`src/rtl/axis_rr_arbiter.sv`:
```
// axis_rr_arbiter: packet-granular round-robin arbiter sharing one AXI Stream sink among NUM_PORTS sources.
// Define AXIS_ARB_TID_EN to add m_axis_tid_o carrying the granted source index.
module axis_rr_arbiter #(
    parameter int  NUM_PORTS   = 4,
    parameter int  DATA_WIDTH  = 8,
    localparam int GRANT_WIDTH = $clog2(NUM_PORTS)
) (
    input  logic                            clk_i,
    input  logic                            arstn_i,
    input  logic [NUM_PORTS*DATA_WIDTH-1:0] s_axis_tdata_i,
    input  logic [NUM_PORTS-1:0]            s_axis_tvalid_i,
    input  logic [NUM_PORTS-1:0]            s_axis_tlast_i,
    output logic [NUM_PORTS-1:0]            s_axis_tready_o,
    input  logic                            m_axis_tready_i,
    output logic [DATA_WIDTH-1:0]           m_axis_tdata_o,
    output logic                            m_axis_tvalid_o,
    output logic                            m_axis_tlast_o,
    output logic [GRANT_WIDTH-1:0]          grant_o,
    output logic                            busy_o
`ifdef AXIS_ARB_TID_EN
    ,
    output logic [GRANT_WIDTH-1:0]          m_axis_tid_o
`endif
);
    typedef enum logic {IDLE, XFER} state_t;
    state_t                 state, state_next;
    logic [GRANT_WIDTH-1:0] grant, grant_next, last_grant, last_grant_next, winner;
    int                     idx;
    always_ff @(posedge clk_i) begin
        if (!arstn_i) begin
            state      <= IDLE;
            grant      <= '0;
            last_grant <= GRANT_WIDTH'(NUM_PORTS - 1);
        end else begin
            state      <= state_next;
            grant      <= grant_next;
            last_grant <= last_grant_next;
        end
    end
    // Scan downward so the port closest after last_grant is the final assignment.
    always_comb begin
        winner = grant;
        idx    = 0;
        for (int k = NUM_PORTS; k >= 1; k--) begin
            idx = (int'(last_grant) + k) % NUM_PORTS;
            if (s_axis_tvalid_i[GRANT_WIDTH'(idx)]) winner = GRANT_WIDTH'(idx);
        end
    end
    always_comb begin
        state_next      = state;
        grant_next      = grant;
        last_grant_next = last_grant;
        if (state == IDLE && |s_axis_tvalid_i) begin
            state_next = XFER;
            grant_next = winner;
        end
        if (state == XFER && m_axis_tvalid_o && m_axis_tready_i && m_axis_tlast_o) begin
            state_next      = IDLE;
            last_grant_next = grant;
        end
    end
    assign busy_o          = state == XFER;
    assign grant_o         = grant;
    assign m_axis_tvalid_o = busy_o & s_axis_tvalid_i[grant];
    assign m_axis_tlast_o  = busy_o & s_axis_tlast_i[grant];
    assign m_axis_tdata_o  = busy_o ? s_axis_tdata_i[grant*DATA_WIDTH +: DATA_WIDTH] : '0;
    assign s_axis_tready_o = busy_o ? NUM_PORTS'(m_axis_tready_i) << grant : '0;
`ifdef AXIS_ARB_TID_EN
    assign m_axis_tid_o    = busy_o ? grant : '0;
`endif
endmodule

```
`config.mk`:
```
export PLATFORM = ihp-sg13g2
export DESIGN_NAME = axis_rr_arbiter
export DESIGN_NICKNAME = d
export VERILOG_FILES = /design/src/rtl/axis_rr_arbiter.sv
export SDC_FILE = /design/constraint.sdc
export NUM_CORES = 1
export LEC_CHECK = 0
export ABC_AREA = 1
export BUFFER_PORTS_ARGS = -buffer_cell sg13g2_buf_2
export CAP_MARGIN = 30
export CORE_AREA = 22 22 85 88
export CTS_CLUSTER_SIZE = 5
export DETAILED_ROUTE_END_ITERATION = 8
export DIE_AREA = 0 0 107 110
export PLACE_DENSITY = 0.7
export SLEW_MARGIN = 20
export SYNTH_ARGS = -nofsm -noshare
export SYNTH_HDL_FRONTEND = slang
export SYNTH_SLANG_ARGS = --single-unit
```
`constraint.sdc`:
```
create_clock -name clk_i -period 1 [get_ports clk_i]
set_clock_uncertainty 0.2 [all_clocks]
set_input_delay 0.2 -clock clk_i [delete_from_list [all_inputs] [get_ports clk_i]]
set_output_delay 0.2 -clock clk_i [all_outputs]
set_load 0.1 [all_outputs]
```
Word level (Yosys, flattened, before mapping). Cells that the tools add are included.

Output and inout bits: 17. Logic and storage cells: 48. Flip-flop bits (word level): 5. Bits in read-only memories: 0. RAM bits: 0. Memories: 0. Bits in latches: 0. Bits of input ports: 43.

Reduce and logical (&&, ||, !) cells: 8. Magnitude comparators: 5. Shifts and indexed selects: 2. Bitwise operators: 4. Eq/ne operators: 0. Div/mod/pow operators: 0. Multipliers: 0. Mux-type cells: 22. Add/subtract/negate cells: 4.

Operators with widths (number): 32-bit by 6-bit indexed part select with 8-bit output (1); 2-bit by 4-bit less-than comparator with 1-bit output, second input constant (4); 1-bit binary-select mux with 2-bit select (6); 1-bit 2-to-1 mux (10); 2-bit 2-to-1 mux (4); 8-bit 2-to-1 mux (1); 2-bit by 1-bit adder with 2-bit output, second input constant (2); 2-bit adder, second input constant (2); 1-bit logical AND (4); 4-bit 2-to-1 mux (1); 4-bit nonzero test (1); 4-bit OR reduction (1); 1-bit by 2-bit << shifter with 4-bit output (1); 2-bit by 3-bit less-than comparator with 1-bit output, second input constant (1); 1-bit AND (2); 1-bit NOT (2); 2-bit AND reduction (1); 2-bit OR reduction (1).

Longest topological paths before layout. Gate-level depths: netlist of the first run.

Depth in word-level cells: 8. Depth in mapped cells: 11. Gate-level depth less buffers: 10.

Worst setup path after synthesis of the first run. No wires, ideal clock.

Path type: register -> register. Start: register grant[1] (netlist: grant_o[1]). End: register last_grant[1]. Buffers on the path: 0. Stages on the path, launching flop included: 9. Setup time: 0.120 ns. Data arrival time: 1.983 ns. Required time: 0.680 ns. Setup slack: -1.303 ns. Cell sequence: dfrbpq_1 nand2_2 inv_4 nand2_1 o21ai_1 nand3_1 inv_2 nand2_1 nand3_1.

Elaborated cells on any way between the ends: 9.

RTL lines: start: declaration (RTL line 27) `logic [GRANT_WIDTH-1:0] grant, grant_next, last_grant, last_grant_next, winner;`; start signal: assignment (RTL line 36) `grant <= grant_next;`; 1-bit binary-select mux with 2-bit select (RTL line 65) `assign m_axis_tlast_o = busy_o & s_axis_tlast_i[grant];`; 1-bit 2-to-1 mux (not written as such) (RTL line 65); 1-bit AND (RTL line 65); via m_axis_tlast_o (RTL line 17) `output logic m_axis_tlast_o,`; 1-bit logical AND (RTL line 57) `if (state == XFER && m_axis_tvalid_o && m_axis_tready_i && m_axis_tlast_o) begin`; end signal: assignment (RTL line 33) `last_grant <= GRANT_WIDTH'(NUM_PORTS - 1);`; end signal: assignment (RTL line 37) `last_grant <= last_grant_next;`; end: declaration (RTL line 27).

The timed path passes the listed nets, and every way through them passes these cells. The select of a mux whose other input is x is not followed. A chain may end at the register's enable or synchronous reset.

Worst setup path in the final report of the first run.
Start: register state (netlist: busy_o). End: output m_axis_tdata_o[5].

Longest elaborated chain between the ends: 1.

RTL lines: start: declaration (RTL line 26) `state_t state, state_next;`; start signal: assignment (RTL line 35) `state <= state_next;`; 8-bit 2-to-1 mux (RTL line 66) `assign m_axis_tdata_o = busy_o ? s_axis_tdata_i[grant*DATA_WIDTH +: DATA_WIDTH] : '0;`; end: declaration (RTL line 15) `output logic [DATA_WIDTH-1:0] m_axis_tdata_o,`.

Every way passes these cells.

==> run_results.csv, run 1 <==
group,metric,value,unit
route,metal2Wirelength,2930,microns
synth,seq_area_frac_synth,17.5,%
floorplanning,core_area,4040,sq um
power,seqPwrFrac,22.0,%
power,switching_share,40.9,%
finish,nets,290,
route,vias_per_cell,5.33,
floorplanning,pin_count,60,
sta,relSlewSlack,91.3,%
clocking,clk_latency,0.15,ns
placed_design,place_congestion,0.565,
finish,seq_area,252,sq um
placed_design,placed_area,2840,sq um
sta,timing.final.crit_share,135,%
critical_path,cp_max_fo,6,
finish,final_area,3080,sq um
clocking,cts_made_buffers,3,
status,status,"complete, but fails checks",
global_routing,grt_pass1_wl,8470,microns
power,p_total,1.33,mW
clocking,tritoncts,"built",
global_routing,grt_antenna_before_repair,0,
global_routing,first_global_vias,1242,
critical_path,critical_path_arrival,0.95,ns
clocking,cts_max_level,1,
power,clkPwrFrac,8.7,%
critical_path,critical_path.startpoint_type,"flip-flop",
route,wl_metal3,2430,microns
global_routing,gr-total-overflow,0,
finish,diodes,0,
sta,grt_setup_unrepaired,"true",
synth,ys_ff_latch,5,
synth,synth_cell_types,23,
placed_design,preCtsSetupSlack,-0.216,ns
clocking,hold_buffers,0,
route,firstDrtPassIters,4,
floorplanning,dieArea,11800,sq um
power,power_density,431,nW/um^2
placed_design,io_buffers,59,
route,totalWireLength,5730,microns
floorplanning,start_util,34.7,%
clocking,clkTransAtPathRegs,0.04,ns
floorplanning,die_x,107,microns
hold_path,hold_start,"arstn_i",
clocking,clockBufferDepth,2,
global_routing,grt_max_degree,9,
route,drt_iter0_markers,103,
floorplanning,num_rows,17,
route,drc,0,
finish,drive_gt1_share,49.2,%
clocking,cts.sinks,5,
placed_design,dpl.hpwl,4830,microns
finish,fillers,181,
critical_path,worstReg2RegStart,"grant_o[0]$_SDFFE_PN0P_",
route,postRouteAntennaNets,0,
synth,netlist_instances,137,
sta,setup_viol,21,
finish,synthToLayoutAreaGrowth,120,%
power,power_switching,542,uW
critical_path,critical_path_required,0.60,ns
synth,avgSynthCellArea,10.2,sq um
power,vdd_drop_max,8200,uV
global_routing,grtUsageTotal,6.61,%
route,wire_per_inst,23.3,microns
route,vias,1310,
run,maxCapViolations,0,
sta,worst_pin_slew,0.218,ns
clocking,clockRootBuffer,"buf_2",
hold_path,hold_path.class,"input pin to flip-flop",
power,combPwrFrac,69.3,%
critical_path,cp-end-kind,"output pin",
finish,multi_input_area,1050,sq um
floorplanning,nWellTaps,0,
status,violations,"negative setup slack",
sta,drv_fanout,0,
critical_path,worstSetupPathType,"flip-flop to output pin",
sta,hold_viol,0,
sta,holdWs,0.0361,ns
sta,period_needed,1.35,ns
critical_path,cp-startpoint,"busy_o$_SDFFE_PP0P_",
synth,synth_warnings,1,
sta,slew_viol_final,0,
route,wl_metal4,354,microns
synth,synthesis.area,1400,sq um
power,intPower,784,uW
power,leakagePower,102,nW
sta,setup_slack,-0.352,ns
floorplanning,die_height,110,microns
sta,fmax,0.740,GHz
power groups by stage:
| stage | sequential [mW] | combinational, mW | clock (mW) |
|---|---|---|---|
| after floorplan | 0.326 | 0.384 | 0 |
| after global placement | 0.292 | 0.837 | 0 |
| after detailed placement | 0.292 | 0.855 | 0 |
| after CTS | 0.291 | 0.898 | 0.116 |
| after global routing | 0.293 | 0.961 | 0.128 |
| final | 0.291 | 0.920 | 0.115 |
routing by layer:
layer   vias to the layer above  global-route usage [%]  share of wire (%)
Metal3                       67                    9.71                 42
Metal1                      660                       -                  -
Metal4                        2                   0.204                6.2
Metal5                        -                       0               0.10
Metal2                      581                    17.4                 51
flip-flops by register name, indices dropped and copies added (netlist names):
register	count
grant_o	2
busy_o	1
last_grant	2
path summary, 6_finish.rpt:
| path | slack [ns] | cells after the start | to |
|---|---|---|---|
| worst min register to register | 0.26 | 3 | last_grant[1]$_SDFFE_PN1P_ |
| worst max register to register | -0.24 | 9 | last_grant[1]$_SDFFE_PN1P_ |
| worst max-delay path | -0.35 | 6 | m_axis_tdata_o[5] |
| worst min-delay path | 0.04 | 2 | last_grant[0]$_SDFFE_PN1P_ |
what timing repair did:
action | CTS | global route
resized for setup | 20 | 19
setup buffers | 2 | 4
pin swaps | 12 | 19
endpoints found under the setup margin | 22 | 22
endpoints found under the hold margin | 0 | 0
cell usage in the layout, fill, tap and decap left out:
cell type	netlist	layout
nand4_1	1	1
nand3_1	15	15
o21ai_1	18	18
dfrbpq_2	0	4
nor3_1	5	1
nand3b_1	1	1
xnor2_1	1	1
nand2b_1	17	17
tiehi	1	5
inv_2	1	5
buf_1	3	26
a221oi_1	2	2
buf_8	3	9
nor2_2	2	8
buf_16	0	15
nand2_1	26	17
nand2_2	2	11
dfrbpq_1	5	1
xor2_1	1	1
a21oi_1	3	1
inv_1	11	8
inv_4	2	2
nor2_1	15	9
a21oi_2	0	2
buf_2	1	61
nor3_2	0	4
nor2b_1	1	1
critical path, stage by stage, from the launching register on:
cell and delay (ns):
dfrbpq_2 0.20, nand2_2 0.08, inv_4 0.05, buf_8 0.08
o21ai_1 0.05, o21ai_1 0.20, buf_16 0.15
cell families after synthesis:
logic type,synth area share (%)
AOI/OAI and AO/OA,15.7
and+or+nand+nor,50.6
other,0.518
buffers and inverters,13.6
DFF,17.5
xor gates and xnor gates,2.07
stage by stage:
stage          setup TNS (ns)  util [%]  cells
4_1_cts                 -5.19      73.9    244
6_report                -5.28      76.2    246
5_1_grt                 -6.76      76.2    246
2_1_floorplan          -13.85         -    141
3_5_place_dp            -3.28      70.2    239
3_3_place_gp            -2.66      70.2    239
area by class of cell:
cell class	count	share of cell area (%)
inverters	14	3.13
tie cells	5	1.18
repair buffers	108	52.2
multi-input cells	110	34.2
clock buffers	3	0.884
clock inverters	1	0.177
flip-flops and latches	5	8.20
cell usage after synthesis:
| cell type | count | share of area [%] |
|---|---|---|
| a21oi_1 | 3 | 1.9 |
| a221oi_1 | 2 | 2.1 |
| buf_1 | 3 | 1.6 |
| buf_2 | 1 | 0.65 |
| buf_8 | 3 | 5.1 |
| dfrbpq_1 | 5 | 17 |
| inv_1 | 11 | 4.3 |
| inv_2 | 1 | 0.52 |
| inv_4 | 2 | 1.6 |
| nand2_1 | 26 | 13 |
| nand2_2 | 2 | 1.6 |
| nand2b_1 | 17 | 11 |
| nand3_1 | 15 | 9.7 |
| nand3b_1 | 1 | 0.91 |
| nand4_1 | 1 | 0.78 |
| nor2_1 | 15 | 7.8 |
| nor2_2 | 2 | 1.6 |
| nor2b_1 | 1 | 0.65 |
| nor3_1 | 5 | 3.2 |
| o21ai_1 | 18 | 12 |
| tiehi | 1 | 0.52 |
| xnor2_1 | 1 | 1.0 |
| xor2_1 | 1 | 1.0 |
Power figures use the tool's default switching activity.
==> run 2: changes to the inputs <==
--- a/config.mk
+++ b/config.mk
@@ -17,3 +17,4 @@
 export SYNTH_ARGS = -nofsm -noshare
 export SYNTH_HDL_FRONTEND = slang
 export SYNTH_SLANG_ARGS = --single-unit
+export TNS_END_PERCENT = 20
==> run 2 against run 1 <==
Effect of this change:
- the run still ends with negative setup slack unresolved
- register-to-register slack got worse by 0.06 ns
- sequential cell count unchanged
- sequential share of layout area fell by 0.13 points
- cell count is 0.41% higher
- first-iteration DRC count decreased by 58%
- clock-buffer cell count is the same
- core utilization up 0.67 points
- clock power is 4% lower
- critical path depth increased by 1
- critical endpoint is now m_axis_tlast_o
- largest power group unchanged
==> run_results.csv, run 2 (same netlist as run 1, synthesis figures left out) <==
group,metric,value,unit
sta,drv_fanout,0,
route,drc,0,
clocking,clk_latency,0.14,ns
critical_path,critical_path_required,0.60,ns
placed_design,io_buffers,59,
floorplanning,num_rows,17,
route,postRouteAntennaNets,0,
run,maxCapViolations,0,
route,vias_per_cell,5.14,
global_routing,first_global_vias,1230,
sta,setup_viol,22,
finish,nets,291,
route,totalWireLength,5640,microns
floorplanning,core_area,4040,sq um
floorplanning,start_util,34.7,%
clocking,cts_max_level,1,
floorplanning,nWellTaps,0,
placed_design,place_congestion,0.570,
critical_path,critical_path.startpoint_type,"flip-flop",
global_routing,grt_pass1_wl,8130,microns
critical_path,critical_path_arrival,0.95,ns
global_routing,grt_max_degree,9,
critical_path,worstSetupPathType,"flip-flop to output pin",
route,wl_metal3,2600,microns
finish,final_cell_mix,"buf_2, nand2_1, buf_1, o21ai_1, nand2b_1",
clocking,cts.sinks,5,
global_routing,grtUsageTotal,6.30,%
global_routing,grt_antenna_before_repair,0,
floorplanning,pin_count,60,
global_routing,gr-total-overflow,0,
critical_path,cp_max_fo,6,
sta,finalSetupTns,-5.65,ns
placed_design,preCtsSetupSlack,-0.278,ns
sta,hold_viol,0,
status,violations,"negative setup slack",
sta,slew_viol_final,0,
sta,worst_pin_slew,0.210,ns
sta,fmax,0.743,GHz
power,power_density,430,nW/um^2
floorplanning,dieArea,11800,sq um
power,leakagePower,103,nW
floorplanning,die_x,107,microns
route,drt_iter0_markers,43,
finish,drive_gt1_share,45.7,%
clocking,hold_buffers,0,
floorplanning,die_height,110,microns
finish,diodes,0,
sta,setup_slack,-0.346,ns
clocking,cts_made_buffers,3,
status,status,"complete, but fails checks",
critical_path,cp-end-kind,"output pin",
route,firstDrtPassIters,4,
placed_design,dpl.hpwl,4600,microns
clocking,tritoncts,"built",
power,vdd_drop_max,4860,uV
route,wl_metal4,113,microns
clocking,clkTransAtPathRegs,0.04,ns
sta,timing.final.crit_share,135,%
finish,fillers,169,
clocking,clockRootBuffer,"buf_2",
finish,synthToLayoutAreaGrowth,122,%
route,wire_per_inst,22.9,microns
hold_path,hold_path.class,"input pin to flip-flop",
finish,final_common_cell,"buf_2",
sta,grt_setup_unrepaired,"true",
route,metal2Wirelength,2930,microns
sta,relSlewSlack,91.6,%
sta,period_needed,1.35,ns
route,vias,1270,
clocking,clockBufferDepth,2,
## run 2: critical path: stages (launching register included)
cell and delay (ns):
dfrbpq_2 0.22, inv_4 0.06, buf_2 0.09, nand2b_1 0.05, nand3_1 0.10, o21ai_1 0.07
buf_2 0.12, buf_16 0.09
## run 2: metal layers
layer	global-route usage, %	vias to the layer above	share of wire [%]
Metal2	15.4	582	52
Metal4	0	0	2.0
Metal3	10.4	22	46
Metal5	0	-	0
Metal1	-	666	-
## run 2: path summary, 6_finish.rpt
kind                                                 start                         end  slack, ns  cells after the start
worst max-delay path               grant_o[0]$_SDFFE_PN0P_              m_axis_tlast_o      -0.35                      7
worst max register to register     grant_o[0]$_SDFFE_PN0P_  last_grant[0]$_SDFFE_PN1P_      -0.30                     11
worst min register to register  last_grant[0]$_SDFFE_PN1P_  last_grant[0]$_SDFFE_PN1P_       0.26                      3
worst min-delay path                               arstn_i     grant_o[1]$_SDFFE_PN0P_       0.04                      3
## run 2: layout make-up
class	instances	area, sq um	area share (%)
inverters	14	96.2	3.10
tie cells	5	36.3	1.17
clock inverters	1	5.44	0.175
clock buffers	3	27.2	0.877
flip-flops and latches	5	250	8.07
repair buffers	109	1680	54.1
multi-input cells	110	1010	32.5
## run 2: repair_timing
action | CTS | global route
pin swaps | 9 | 5
endpoints found under the setup margin | 22 | 22
setup buffers | 2 | 4
gates resized for setup | 19 | 10
## run 2: report_power, final
part	internal, mW	total [mW]	switching (mW)
clock	0.0617	0.110	0.0486
sequential	0.278	0.291	0.0124
combinational	0.461	0.933	0.472
## run 2: metrics by stage
stage | cell area (sq um) | instances | hold slack (ns) | utilization (%) | power [mW]
after detailed placement | 2860 | 237 | 0.188 | 70.9 | 1.16
after CTS | 3020 | 243 | 0.0407 | 74.8 | 1.31
after floorplan | 1440 | 141 | 0.0794 | - | 0.696
after global placement | 2860 | 237 | 0.177 | 70.9 | 1.14
final | 3100 | 247 | 0.0387 | 76.8 | 1.33
after global routing | 3100 | 247 | 0.0330 | 76.8 | 1.39
==> run 3: changes to the inputs <==
--- a/config.mk
+++ b/config.mk
@@ -8,11 +8,11 @@
 export ABC_AREA = 1
 export BUFFER_PORTS_ARGS = -buffer_cell sg13g2_buf_2
 export CAP_MARGIN = 30
-export CORE_AREA = 22 22 85 88
+export CORE_MARGIN = 22
+export CORE_UTILIZATION = 30
 export CTS_CLUSTER_SIZE = 5
 export DETAILED_ROUTE_END_ITERATION = 8
-export DIE_AREA = 0 0 107 110
-export PLACE_DENSITY = 0.7
+export SETUP_SLACK_MARGIN = 0.1
 export SLEW_MARGIN = 20
 export SYNTH_ARGS = -nofsm -noshare
 export SYNTH_HDL_FRONTEND = slang
==> run 3 against run 2 <==
Effect of this change:
- the run still ends with negative setup slack unresolved
- cell count decreased by 1.2%
- critical path depth decreased by 1
- combinational power decreased by 5.1%
- total power decreased by 3.4%
- fmax decreased by 1.4%
- design area decreased by 3.7%
- clock power about the same
- clock-buffer cell count unchanged
- die area increased by 7.2%
- sequential power about the same
- global-route usage decreased by 0.62 points
- critical path type unchanged
==> run_results.csv, run 3 (same netlist as run 1, synthesis figures left out) <==
group,metric,value,unit
status,status,"complete, but fails checks",
status,violations,"negative setup slack",
clocking,clockBufferDepth,2,
placed_design,io_buffers,59,
clocking,cts.sinks,5,
power,seqPwrFrac,22.8,%
route,drt_iter0_markers,48,
route,postRouteAntennaNets,0,
route,firstDrtPassIters,4,
floorplanning,core_area,4380,sq um
critical_path,cp-end-kind,"output pin",
global_routing,gr-total-overflow,0,
hold_path,hold_path.class,"input pin to flip-flop",
clocking,clk_latency,0.14,ns
critical_path,r2r_slack,-0.25,ns
power,p_total,1.29,mW
critical_path,worstSetupPathType,"flip-flop to output pin",
global_routing,grt_antenna_before_repair,0,
floorplanning,dieArea,12600,sq um
floorplanning,die_height,112,microns
floorplanning,pin_count,60,
critical_path,cp-startpoint,"busy_o$_SDFFE_PP0P_",
sta,period_needed,1.36,ns
sta,setup_slack,-0.365,ns
critical_path,r2r_cells,9,
sta,timing.final.crit_share,136,%
route,metal2Wirelength,2730,microns
power,leakagePower,124,nW
sta,slew_viol_final,0,
clocking,cts_max_level,1,
run,maxCapViolations,0,
critical_path,critical_path_required,0.60,ns
critical_path,r2r-end,"last_grant[1]$_SDFFE_PN1P_",
sta,grt_setup_unrepaired,"true",
floorplanning,start_util,32.0,%
sta,worst_pin_slew,0.223,ns
finish,synthToLayoutAreaGrowth,113,%
floorplanning,num_rows,17,
clocking,cts_made_buffers,3,
finish,final_cell_mix,"buf_2, buf_1, nand2_1, o21ai_1, nand2b_1",
global_routing,grt_pass1_wl,7960,microns
sta,drv_fanout,0,
sta,holdWs,0.0366,ns
power,switching_share,40.1,%
finish,nets,288,
route,vias,1200,
route,drc,0,
finish,final_common_cell,"buf_2",
global_routing,grt_max_degree,9,
floorplanning,die_x,112,microns
placed_design,place_congestion,0.589,
clocking,hold_buffers,0,
route,vias_per_cell,4.92,
power,power_density,431,nW/um^2
finish,diodes,0,
route,totalWireLength,5220,microns
power,intPower,772,uW
sta,setup_viol,20,
clocking,clkTransAtPathRegs,0.04,ns
route,wl_metal4,48,microns
finish,drive_gt1_share,40.6,%
route,wire_per_inst,21.4,microns
power,vdd_drop_max,4570,uV
global_routing,grtUsageTotal,5.68,%
power,power_switching,517,uW
critical_path,cp_max_fo,6,
critical_path,critical_path.startpoint_type,"flip-flop",
route,wl_metal3,2440,microns
critical_path,critical_path_arrival,0.96,ns
critical_path,crit_path_end,"m_axis_tdata_o[5]",
floorplanning,nWellTaps,0,
global_routing,first_global_vias,1198,
sta,relSlewSlack,91.1,%
sta,hold_viol,0,
power,clkPwrFrac,8.6,%
clocking,clockRootBuffer,"buf_2",
sta,fmax,0.733,GHz
clocking,tritoncts,"built",
placed_design,dpl.hpwl,4460,microns
power,combPwrFrac,68.7,%
critical_path,worstReg2RegStart,"busy_o$_SDFFE_PP0P_",
==> run 3: changes by cell type in the layout (fill, tap and decap cells not counted), sizes merged <==
cell	delta
buf	-3
==> run 3: worst min-delay path by stage <==
stage,startpoint,end,cells past startpoint
6_report,arstn_i,grant_o[1]$_SDFFE_PN0P_,3
4_1_cts,arstn_i,grant_o[1]$_SDFFE_PN0P_,3
3_3_place_gp,arstn_i,grant_o[1]$_SDFFE_PN0P_,3
3_5_place_dp,arstn_i,last_grant[0]$_SDFFE_PN1P_,2
2_1_floorplan,arstn_i,grant_o[1]$_SDFFE_PN0P_,2
5_1_grt,arstn_i,grant_o[1]$_SDFFE_PN0P_,3
==> run 3: metrics by stage <==
| stage | setup slack, ns | std cells | area (sq um) | TNS (ns) | util, % |
|---|---|---|---|---|---|
| CTS | -0.386 | 240 | 2930 | -5.64 | 67.0 |
| global route | -0.457 | 244 | 2990 | -7.16 | 68.2 |
| detailed placement | -0.263 | 235 | 2820 | -3.70 | 64.3 |
| finish | -0.365 | 244 | 2990 | -5.50 | 68.2 |
| global placement | -0.211 | 235 | 2820 | -3.14 | 64.3 |
| floorplan | -1.09 | 141 | 1440 | -15.47 | - |
==> run 3: metal layers <==
| metal | track usage, % | vias to the layer above | share of wire, % |
|---|---|---|---|
| Metal2 | 14.3 | 525 | 52 |
| Metal5 | 0 | - | 0 |
| Metal4 | 0 | 0 | 0.92 |
| Metal1 | - | 653 | - |
| Metal3 | 9.08 | 22 | 47 |
==> run 3: area by class of cell <==
cell class                 count  area [sq um]
sequential                     5           252
clock inverter                 1          5.44
tie                            5          36.3
fill                         226          1390
clock buffer                   3          27.2
timing repair buffer         106          1590
multi-input combinational    110           980
inverter                      14          92.5
==> run 3: power by group through the flow <==
stage	registers [mW]	clock network [mW]	logic [mW]
CTS	0.294	0.115	0.869
finish	0.293	0.110	0.885
global placement	0.294	0	0.826
global route	0.295	0.125	0.930
detailed placement	0.295	0	0.840
floorplan	0.326	0	0.370
==> run 3: what timing repair did <==
item                       4_1_cts  5_1_grt
resized for setup               17        3
pin swaps                       13        2
setup buffers                    1        4
setup endpoints to repair       22       22
gates cloned                     0        0
==> run 3: critical path, cell delays in order, from the launching register on <==
cell	delay (ns)
dfrbpq_2	0.20
inv_2	0.03
nor2_2	0.10
buf_2	0.13
nand3_1	0.09
o21ai_1	0.12
buf_16	0.15
